[src/rtl/alu_op_sequencer_if.sv]
`default_nettype none
// ============================================================================
// Module   : alu_op_sequencer_if
// Brief    : Command, arithmetic-unit and response bundle for the sequencer.
// Revision : 1.0
// ============================================================================
interface alu_op_sequencer_if #(
    parameter int DATA_WIDTH = 8
);
    logic                  cmd_valid;
    logic                  cmd_ready;
    logic [1:0]            cmd_fun;
    logic [DATA_WIDTH-1:0] cmd_a;
    logic [DATA_WIDTH-1:0] cmd_b;

    logic [DATA_WIDTH-1:0] in1;
    logic [DATA_WIDTH-1:0] in2;
    logic [1:0]            arith_fun;
    logic                  arith_en;
    logic [DATA_WIDTH-1:0] arith_out;
    logic                  arith_cout;
    logic                  arith_flag;

    logic                  rsp_valid;
    logic                  rsp_ready;
    logic [DATA_WIDTH-1:0] rsp_data;
    logic                  rsp_cout;
    logic                  rsp_err;

    // master: command issuer / response consumer / arithmetic unit side
    modport master (
        output cmd_valid, cmd_fun, cmd_a, cmd_b, rsp_ready,
        output arith_out, arith_cout, arith_flag,
        input  cmd_ready, in1, in2, arith_fun, arith_en,
        input  rsp_valid, rsp_data, rsp_cout, rsp_err
    );

    // slave: the sequencer itself
    modport slave (
        input  cmd_valid, cmd_fun, cmd_a, cmd_b, rsp_ready,
        input  arith_out, arith_cout, arith_flag,
        output cmd_ready, in1, in2, arith_fun, arith_en,
        output rsp_valid, rsp_data, rsp_cout, rsp_err
    );
endinterface
`default_nettype wire

[src/rtl/alu_op_sequencer.sv]
`default_nettype none
// ============================================================================
// Module   : alu_op_sequencer
// Brief    : Issues one ALU command at a time, waits for the result with a
//            timeout and returns it on a valid/ready response channel.
// Revision : 1.0
// ============================================================================
module alu_op_sequencer #(
    parameter int DATA_WIDTH = 8,
    parameter int WAIT_MAX   = 4
) (
    input  wire logic        clk,
    input  wire logic        rst_n,
    alu_op_sequencer_if.slave bus,
    output logic [15:0]      op_count
);
    localparam int c_CNT_W = (WAIT_MAX > 1) ? $clog2(WAIT_MAX) : 1;
    localparam logic [c_CNT_W-1:0] c_LAST_WAIT = c_CNT_W'(WAIT_MAX - 1);

    typedef enum logic [1:0] {
        S_IDLE  = 2'd0,
        S_ISSUE = 2'd1,
        S_WAIT  = 2'd2,
        S_RESP  = 2'd3
    } state_t;

    state_t                r_state;
    state_t                w_next;
    logic                  w_accept;
    logic                  w_div0;
    logic                  w_timeout;
    logic                  w_rsp_done;
    logic [c_CNT_W-1:0]    r_wait_cnt;
    logic [DATA_WIDTH-1:0] r_in1;
    logic [DATA_WIDTH-1:0] r_in2;
    logic [1:0]            r_fun;
    logic [DATA_WIDTH-1:0] r_rsp_data;
    logic                  r_rsp_cout;
    logic                  r_rsp_err;
    logic [15:0]           r_op_count;

    always_ff @(posedge clk or negedge rst_n) begin
        if (!rst_n) begin
            r_state <= S_IDLE;
        end else begin
            r_state <= w_next;
        end
    end

    always_comb begin
        w_next        = r_state;
        w_accept      = 1'b0;
        w_timeout     = 1'b0;
        w_rsp_done    = 1'b0;
        w_div0        = (bus.cmd_fun == 2'b11) && (bus.cmd_b == '0);
        bus.cmd_ready = 1'b0;
        bus.arith_en  = 1'b0;
        bus.rsp_valid = 1'b0;
        case (r_state)
            S_IDLE: begin
                // ready is masked while reset is held even though the state is IDLE
                bus.cmd_ready = rst_n;
                w_accept      = bus.cmd_valid & rst_n;
                if (w_accept) begin
                    w_next = w_div0 ? S_RESP : S_ISSUE;
                end
            end
            S_ISSUE: begin
                bus.arith_en = 1'b1;
                w_next       = S_WAIT;
            end
            S_WAIT: begin
                w_timeout = !bus.arith_flag && (r_wait_cnt == c_LAST_WAIT);
                if (bus.arith_flag || w_timeout) begin
                    w_next = S_RESP;
                end
            end
            S_RESP: begin
                bus.rsp_valid = 1'b1;
                w_rsp_done    = bus.rsp_ready;
                if (w_rsp_done) begin
                    w_next = S_IDLE;
                end
            end
            default: w_next = S_IDLE;
        endcase
    end

    always_ff @(posedge clk or negedge rst_n) begin
        if (!rst_n) begin
            r_wait_cnt <= '0;
            r_in1      <= '0;
            r_in2      <= '0;
            r_fun      <= 2'b00;
            r_rsp_data <= '0;
            r_rsp_cout <= 1'b0;
            r_rsp_err  <= 1'b0;
            r_op_count <= 16'd0;
        end else begin
            if (w_accept) begin
                r_in1 <= bus.cmd_a;
                r_in2 <= bus.cmd_b;
                r_fun <= bus.cmd_fun;
                if (w_div0) begin
                    r_rsp_data <= '0;
                    r_rsp_cout <= 1'b0;
                    r_rsp_err  <= 1'b1;
                end
            end
            if (r_state == S_ISSUE) begin
                r_wait_cnt <= '0;
            end
            if (r_state == S_WAIT) begin
                if (bus.arith_flag) begin
                    r_rsp_data <= bus.arith_out;
                    r_rsp_cout <= bus.arith_cout;
                    r_rsp_err  <= 1'b0;
                end else if (w_timeout) begin
                    r_rsp_data <= '0;
                    r_rsp_cout <= 1'b0;
                    r_rsp_err  <= 1'b1;
                end else begin
                    r_wait_cnt <= r_wait_cnt + 1'b1;
                end
            end
            if (w_rsp_done) begin
                r_op_count <= r_op_count + 16'd1;
            end
        end
    end

    assign bus.in1       = r_in1;
    assign bus.in2       = r_in2;
    assign bus.arith_fun = r_fun;
    assign bus.rsp_data  = r_rsp_data;
    assign bus.rsp_cout  = r_rsp_cout;
    assign bus.rsp_err   = r_rsp_err;
    assign op_count      = r_op_count;

endmodule
`default_nettype wire

[src/flat_wrapper.sv]
// flat-port wrapper written by rule: the top's interface ports become plain ports
module alu_op_sequencer_flat 
#(
    parameter int DATA_WIDTH = 8,
    parameter int WAIT_MAX   = 4
)
  (clk, rst_n, op_count, bus_cmd_valid, bus_cmd_fun, bus_cmd_a, bus_cmd_b, bus_rsp_ready, bus_arith_out, bus_arith_cout, bus_arith_flag, bus_cmd_ready, bus_in1, bus_in2, bus_arith_fun, bus_arith_en, bus_rsp_valid, bus_rsp_data, bus_rsp_cout, bus_rsp_err);
  alu_op_sequencer_if #(.DATA_WIDTH(DATA_WIDTH)) bus_i ();
  input  wire logic clk;
  input  wire logic rst_n;
  output logic [15:0] op_count;
  input wire logic [$bits(bus_i.cmd_valid)-1:0] bus_cmd_valid;
  input wire logic [$bits(bus_i.cmd_fun)-1:0] bus_cmd_fun;
  input wire logic [$bits(bus_i.cmd_a)-1:0] bus_cmd_a;
  input wire logic [$bits(bus_i.cmd_b)-1:0] bus_cmd_b;
  input wire logic [$bits(bus_i.rsp_ready)-1:0] bus_rsp_ready;
  input wire logic [$bits(bus_i.arith_out)-1:0] bus_arith_out;
  input wire logic [$bits(bus_i.arith_cout)-1:0] bus_arith_cout;
  input wire logic [$bits(bus_i.arith_flag)-1:0] bus_arith_flag;
  output wire logic [$bits(bus_i.cmd_ready)-1:0] bus_cmd_ready;
  output wire logic [$bits(bus_i.in1)-1:0] bus_in1;
  output wire logic [$bits(bus_i.in2)-1:0] bus_in2;
  output wire logic [$bits(bus_i.arith_fun)-1:0] bus_arith_fun;
  output wire logic [$bits(bus_i.arith_en)-1:0] bus_arith_en;
  output wire logic [$bits(bus_i.rsp_valid)-1:0] bus_rsp_valid;
  output wire logic [$bits(bus_i.rsp_data)-1:0] bus_rsp_data;
  output wire logic [$bits(bus_i.rsp_cout)-1:0] bus_rsp_cout;
  output wire logic [$bits(bus_i.rsp_err)-1:0] bus_rsp_err;
  assign bus_i.cmd_valid = bus_cmd_valid;
  assign bus_i.cmd_fun = bus_cmd_fun;
  assign bus_i.cmd_a = bus_cmd_a;
  assign bus_i.cmd_b = bus_cmd_b;
  assign bus_i.rsp_ready = bus_rsp_ready;
  assign bus_i.arith_out = bus_arith_out;
  assign bus_i.arith_cout = bus_arith_cout;
  assign bus_i.arith_flag = bus_arith_flag;
  assign bus_cmd_ready = bus_i.cmd_ready;
  assign bus_in1 = bus_i.in1;
  assign bus_in2 = bus_i.in2;
  assign bus_arith_fun = bus_i.arith_fun;
  assign bus_arith_en = bus_i.arith_en;
  assign bus_rsp_valid = bus_i.rsp_valid;
  assign bus_rsp_data = bus_i.rsp_data;
  assign bus_rsp_cout = bus_i.rsp_cout;
  assign bus_rsp_err = bus_i.rsp_err;
  alu_op_sequencer #(.DATA_WIDTH(DATA_WIDTH), .WAIT_MAX(WAIT_MAX)) u_core (.clk(clk), .rst_n(rst_n), .bus(bus_i), .op_count(op_count));
endmodule
[config.mk]
export PLATFORM = asap7
export DESIGN_NAME = alu_op_sequencer_flat
export DESIGN_NICKNAME = d
export VERILOG_FILES = /design/src/rtl/alu_op_sequencer_if.sv /design/src/rtl/alu_op_sequencer.sv /design/src/flat_wrapper.sv
export SDC_FILE = /design/constraint.sdc
export NUM_CORES = 1
export LEC_CHECK = 0
export BUFFER_PORTS_ARGS = -buffer_cell BUFx2_ASAP7_75t_R
export CAP_MARGIN = 10
export CORE_UTILIZATION = 40
export CORNER = BC
export DETAILED_ROUTE_END_ITERATION = 10
export GPL_TIMING_DRIVEN = 0
export PLACE_DENSITY_LB_ADDON = 0.08
export SLEW_MARGIN = 20
export SYNTH_ARGS = -nofsm -noshare
export SYNTH_HDL_FRONTEND = slang
export SYNTH_SLANG_ARGS = --single-unit
export TNS_END_PERCENT = 10
[constraint.sdc]
# times in ps, capacitances in fF
create_clock -name clk -period 410 [get_ports clk]
set_input_delay 82 -clock clk [delete_from_list [all_inputs] [get_ports clk]]
set_output_delay 82 -clock clk [all_outputs]
set_load 5 [all_outputs]
-- Yosys cells after proc, flatten, opt, wreduce, memory -nomap -nowiden
Cells that the tools add are included.
- memories: 0
- register bits: 48
- bits in read-only memories: 0
- bits in latches: 0
- output and inout bits: 47
- logic and storage cells: 57
- RAM bits: 0
- input port bits: 32
- multiply operators: 0
- $add $sub $neg: 2
- mux-type cells: 30
- bitwise logic cells: 1
- div/mod/pow operators: 0
- shifts and indexed selects: 0
- equality and inequality tests: 8
- $lt $le $gt $ge: 0
- reduce and logical (&&, ||, !) cells: 7
- operator list (cell ; number):
    two-way mux 8 bit ; 5
    adder 16 x 1 -> 16 bit, second input constant ; 1
    two-way mux 1 bit ; 16
    two-way mux 2 bit ; 8
    == test 2 bit, second input constant ; 4
    zero test 8 bit ; 1
    one-hot mux 2 bit (4 select lines) ; 1
    inequality test 2 x 1 -> 1 bit, second input constant ; 2
    AND reduction 3 bit ; 1
    adder 2 x 1 -> 2 bit, second input constant ; 1
    == test 2 x 1 -> 1 bit, second input constant ; 1
    logical AND 1 bit ; 2
    zero test 2 bit ; 1
    inequality test 2 bit, second input constant ; 1
    bitwise AND 1 bit ; 1
    zero test 1 bit ; 1
    logical OR 1 bit ; 1

-- Longest topological paths before layout
Gate-level depths: netlist of the first run.
- word-level depth: 7
- mapped depth: 6
- depth with buffers taken out: 5

-- Worst setup path after synthesis of the first run
No wires, ideal clock.
- kind: input port to output port
- start point: input port rst_n
- end point: output port bus_cmd_ready
- data required time: 328.0 ps
- cell stages on the path: 3
- buffers on the path: 2
- setup slack: 177.8 ps
- arrival: 150.2 ps
- cells stage by stage: AND3x1 BUFx3 BUFx2
- cells in the longest elaborated chain, start to end: 1
- ends and longest elaborated chain (item ; RTL line ; text):
    start: declaration ; flat_wrapper.sv:10 ; input wire logic rst_n;
    two-way mux 1 bit ; alu_op_sequencer.sv:59 ; case (r_state)
    end: declaration ; flat_wrapper.sv:20 ; output wire logic [$bits(bus_i.cmd_ready)-1:0] bus_cmd_ready;
Every way passes these cells.

-- Final worst setup path of the first run
Ends and elaborated chain as after synthesis.

==> results of run 1 <==
-- logic make-up after synthesis --
family / after synthesis / share of synthesized area (%)
AND/OR/NAND/NOR: 58 / 16.1
AO/OA/AOI/OAI: 38 / 12.0
buffers and inverters: 60 / 9.56
other: 1 / 0.133
XOR/XNOR: 14 / 7.04
flip-flops: 48 / 55.2
-- registers in the layout (all words and copies together) (netlist names) --
signal / cells
u_core.bus.in2: 8
u_core.op_count: 16
u_core.bus.rsp_data: 8
u_core.bus.rsp_cout: 1
u_core.bus.in1: 8
u_core.bus.rsp_err: 1
u_core.r_state: 2
u_core.r_wait_cnt: 2
u_core.bus.arith_fun: 2
-- layout make-up --
type	count	share of cell area (%)
multi-input combinational	110	26.6
tie	48	4.84
sequential	48	42.0
tap	66	4.44
timing repair buffer	78	13.1
clock buffer	7	1.55
clock inverter	1	0.168
inverter	50	5.05
buffer	10	2.22
-- power breakdown --
group          switching (uW)  internal, uW
combinational             250           177
clock                    56.6          37.7
sequential               42.5           269
-- critical path: stages --
cell	delay, ps
BUFx2	65
AND3x1	37
BUFx3	22
BUFx2	25
BUFx2	24
-- metal layers --
| layer | vias up | routed length (microns) | GRT usage, % |
|---|---|---|---|
| M2 | 1277 | 259 | 15.8 |
| M4 | 51 | 58 | 2.86 |
| M7 | - | 0 | 0 |
| M5 | 0 | 43 | 2.80 |
| M1 | 918 | - | - |
| M6 | 0 | 0 | 0 |
| M3 | 131 | 287 | 11.9 |
-- synth_stat cells, drive strengths merged, types with 2 or more instances --
| library cell | count |
|---|---|
| XNOR2 | 14 |
| BUF | 10 |
| NOR2 | 2 |
| OA21 | 4 |
| DFFASRHQN | 48 |
| OAI21 | 3 |
| OR3 | 10 |
| AND3 | 19 |
| AND2 | 6 |
| NAND2 | 6 |
| INV | 50 |
| OR4 | 10 |
| AO21 | 18 |
| AO32 | 9 |
| OR2 | 3 |
-- final timing paths --
path                                     startpoint                   to  slack (ps)  cells after the start
worst max-delay path                          rst_n        bus_cmd_ready          56                      5
worst min-delay path            u_core.op_count[15]  u_core.op_count[15]          42                      2
worst max register to register   u_core.op_count[1]  u_core.op_count[12]         222                      5
worst min register to register  u_core.op_count[15]  u_core.op_count[15]          42                      2
max in group asynchronous                     rst_n   u_core.op_count[7]         306                      1
min in group asynchronous                     rst_n    u_core.bus.in2[6]          65                      1
-- stage by stage --
step,utilization [%],power [uW],cell area [sq um]
finish,53.9,834,43.3
detailed placement,53.0,748,42.6
CTS,53.9,840,43.3
global placement,53.0,746,42.6
global route,53.9,865,43.3
floorplan,-,635,35.0
==> metrics.txt, run 1 <==
Primary FF master, synth DFFASRHQNx1; root buffer cell BUFx2; most common cell after layout, fill and taps aside BUFx2; Synth Cell Area 32.9 sq um; most frequent cells in the layout BUFx2 (90), INVx1 (50), DFFASRHQNx1 (48), TIEHIx1 (48), AND3x1 (19); CTS tree built; # DRC 0; Boundary Pins 79; clock-pin slew of the registers on the worst-case setup and hold paths a little under 30 ps; DPL Wire Length a little under 500 microns; antenna-violating nets left 0; fmax 2.83 GHz; syn_area_per_cell 0.150 sq um; DR vias around 2400; synth unique cells 26; Routed WL approximately 650 microns; share of cells above drive strength 1 between 30% and 40%; hold_buf cts 0; clk buf depth 2; RePlAce Congestion approximately 0.52; Row Count 33; Max-cap violations 0; post-synthesis to final-layout area growth 31.6%; Hold WC Path Type reg2reg; PnR worst setup slack approximately 56 ps; Gates resized, CTS repair 0; die area roughly 120 sq um; final net count 383; antenna cells 0; status completed; RSZ-0062 raised after global routing no; Die Width between 10 and 15 microns; Num CTS Buffers 5; WL per Instance 1.55 microns; share of the synthesized area in the top cell type between 50% and 60%; Starting DRT DRC Count between 50 and 60; Power Density between 15000 and 20000 nW/um^2; sequential element share of the synthesized area a little under three fifths; Storage cell area approximately 18 sq um; # port buffers 78; DP Worst Slack approximately 60 ps; Initial Util between 40 and 50%; Hold WS between 40 and 50 ps; Synth Warn # 1; non-filler cells, final about 420; CTS H-tree lvls 2; Worst EP required 328 ps; largest net degree at the start of global routing 51; fill count 467; Slew @ Worst Pin between 150 and 200 ps; Initial DRT Pass Iterations 3; Max Clock Skew between 4 and 5 ps; first-pass GRT wire length around 1.1 mm; Worst Setup End Kind output pin; clock latency at the later pin of the worst-skew pair roughly 41 ps; Inst Count DP between 400 and 500; grt ovf 0; min Tclk post-route about 350 ps; multi-input logic area between 10 and 15 sq um; cells after synthesis around 220; Seq cells post-synth 48; Hold Vio Cnt, Final 0; max_slew headroom 47.3%; Clock Sinks between 40 and 50; total track usage about 6.7%; Critical Path Fanout Max 50; vias per inst around 5.7; Core Area between 80 and 90 sq um; Final Setup Violations 0; Crit Path Category in2out; setup_tns 0 ps; final period utilization approximately 86%; setup bufs post-CTS 0; CP Data Arrival Time 272 ps; vias in the first global route between 2000 and 2500; fraction of registers with async set/reset between 90% and 100%; Max VDD drop slightly below 4000 uV; top cells by area, synth DFFASRHQNx1 (55%), INVx1 (6.6%), AND3x1 (5.0%); final slew viol count 0; leakage 0.0196 uW; Die Y between 10 and 15 microns; crit start category primary input; largest area contributor in the netlist DFFASRHQNx1
(Power assumes the default switching activity.)
==> run 2: changes to the inputs <==
--- a/config.mk
+++ b/config.mk
@@ -9,6 +9,7 @@
 export CAP_MARGIN = 10
 export CORE_UTILIZATION = 40
 export CORNER = BC
+export CTS_CLUSTER_DIAMETER = 15
 export DETAILED_ROUTE_END_ITERATION = 10
 export GPL_TIMING_DRIVEN = 0
 export PLACE_DENSITY_LB_ADDON = 0.08
==> constraint.sdc (replaced) <==
# times in ps, capacitances in fF
create_clock -name clk -period 290 [get_ports clk]
set_input_delay 58 -clock clk [delete_from_list [all_inputs] [get_ports clk]]
set_output_delay 58 -clock clk [all_outputs]
set_load 5 [all_outputs]
==> run 2 against run 1 <==
Hold slack got worse by 18 ps. Clock power up 41%. Die area stayed put. Routed wire length stayed put. Combinational power up 41%. Via count unchanged. Critical path depth is the same. Power rose by 41%. Sequential power rose by 41%. Worst setup slack got worse by 47 ps. Cell count unchanged. Global-route usage did not move. Critical endpoint unchanged.
==> metrics.txt, run 2 (synthesis gave the netlist of run 1 again) <==
fill count around 470; Worst Setup End Kind output pin; Final Core Density 54.0%; antenna cells 0; CTS tree built; Num CTS Buffers 5; share of cells above drive strength 1 between 30% and 40%; DR vias 2377; CP Data Arrival Time approximately 220 ps; max FFs per register 16; Boundary Pins 79; Initial DRT Pass Iterations 3; Power Density about 27000 nW/um^2; reg2reg path depth 5; crit start category primary input; Slew @ Worst Pin approximately 120 ps; WL per Instance between 1.5 and 2 microns; most common cell after layout, fill and taps aside BUFx2; Worst EP required between 200 and 250 ps; reg2reg end u_core.op_count[12]; Initial Util between 40% and 50%; # port buffers about 80; Storage cell area 18.2 sq um; Die Y 11.1 microns; Hold WC Path Type in2reg; hold_buf cts 0; Hold Vio Cnt, Final 0; NetSw between 400 and 500 uW; Starting DRT DRC Count 53; Max-cap violations 0; RSZ-0062 raised after global routing no; Max VDD drop ~5600 uV; Clock Sinks 48; multi-input logic area approximately 12 sq um; Clock power frac between 10% and 20%; largest net degree at the start of global routing between 50 and 60; Routed WL 649 microns; flop2flop setup slack ~100 ps; sequential power share 37.4%; RePlAce Congestion between 0.5 and 0.6; fmax roughly 3.6 GHz; CTS H-tree lvls 2; CP endpoint bus_cmd_ready; die area about 120 sq um; Critical Path Fanout Max 50; final slew viol count 0; min Tclk post-route approximately 280 ps; combinational share of power approximately 51%; leakage 0.0196 uW; vias per inst ~5.7; clock-pin slew of the registers on the worst-case setup and hold paths ~32 ps; switch share a little over two fifths; clk buf depth 2; antenna-violating nets left 0; Crit. Startpoint rst_n; most frequent cells in the layout BUFx2 (89), INVx1 (50), DFFASRHQNx1 (48), TIEHIx1 (48), AND3x1 (19); Core Area ~80 sq um; final net count about 380; first-pass GRT wire length about 1.1 mm; vias in the first global route roughly 2300; Row Count 33; post-synthesis to final-layout area growth 31.7%; total track usage ~6.7%; Pint ~700 uW; # DRC 0; grt ovf 0; worst reg2reg startpoint u_core.op_count[1]; Max Clock Skew slightly above 4 ps; DP Area between 40 and 50 sq um; clock latency at the later pin of the worst-skew pair about 41 ps; Die Width between 10 and 15 microns; Crit Path Category in2out; status completed; root buffer cell BUFx2; DPL Wire Length 484 microns; final period utilization 96.8%; max_slew headroom between 60 and 70%; Final Setup Violations 0; final instance area about 43 sq um; Pwr Total 1180 uW
## run 2: metal layers
layer  vias to the layer above  global-route usage (%)  routed length (microns)
M5                           0                    2.80                       43
M1                         918                       -                        -
M3                         131                    11.9                      287
M6                           0                       0                        0
M7                           -                       0                        0
M4                          51                    2.86                       58
M2                        1277                    15.8                      259
## run 2: final cells by class
class                      instances  share of cell area (%)
tie                               48                    4.84
tap                               66                    4.44
clock inverter                     1                   0.168
timing repair buffer              78                    13.1
multi-input combinational        110                    26.6
sequential                        48                    42.0
clock buffer                       7                    1.55
inverter                          50                    5.04
buffer                            10                    2.22
## run 2: timing repair
action / 4_1_cts / 5_1_grt
setup buffers: 0 / 0
resized for setup: 1 / 0
setup endpoints to repair: 1 / 0
## run 2: how the worst min path moves through the flow
stage                             start                      end  slack (ps)  cells after the start
floorplan                         rst_n  u_core.bus.arith_fun[0]          41                      0
detailed placement  u_core.op_count[15]      u_core.op_count[15]          42                      2
global route           bus_arith_out[0]   u_core.bus.rsp_data[0]          20                      2
global placement    u_core.op_count[15]      u_core.op_count[15]          42                      2
CTS                    bus_arith_out[0]   u_core.bus.rsp_data[0]          23                      2
finish                 bus_arith_out[0]   u_core.bus.rsp_data[0]          24                      2
## run 2: through the flow
step | hold WS, ps | std cells | worst slack, ps | TNS, ps
2_1_floorplan | 41.1 | 266 | 106 | 0
3_3_place_gp | 41.6 | 410 | -14.4 | -14.4
3_5_place_dp | 42.0 | 410 | -13.7 | -13.7
4_1_cts | 22.5 | 418 | 12.1 | 0
5_1_grt | 19.8 | 418 | 0.590 | 0
6_report | 23.6 | 418 | 9.27 | 0
## run 2: critical path, stage by stage
cell and delay, ps:
BUFx3 44, AND3x1 33, BUFx3 21, BUFx2 25
BUFx2 24
## run 2: power groups by stage
stage / Combinational, uW / Sequential, uW / Clock (uW)
final: 604 / 441 / 133
after global placement: 606 / 449 / 0
after global routing: 632 / 448 / 143
after floorplan: 456 / 443 / 0
after CTS: 610 / 442 / 136
after detailed placement: 608 / 450 / 0
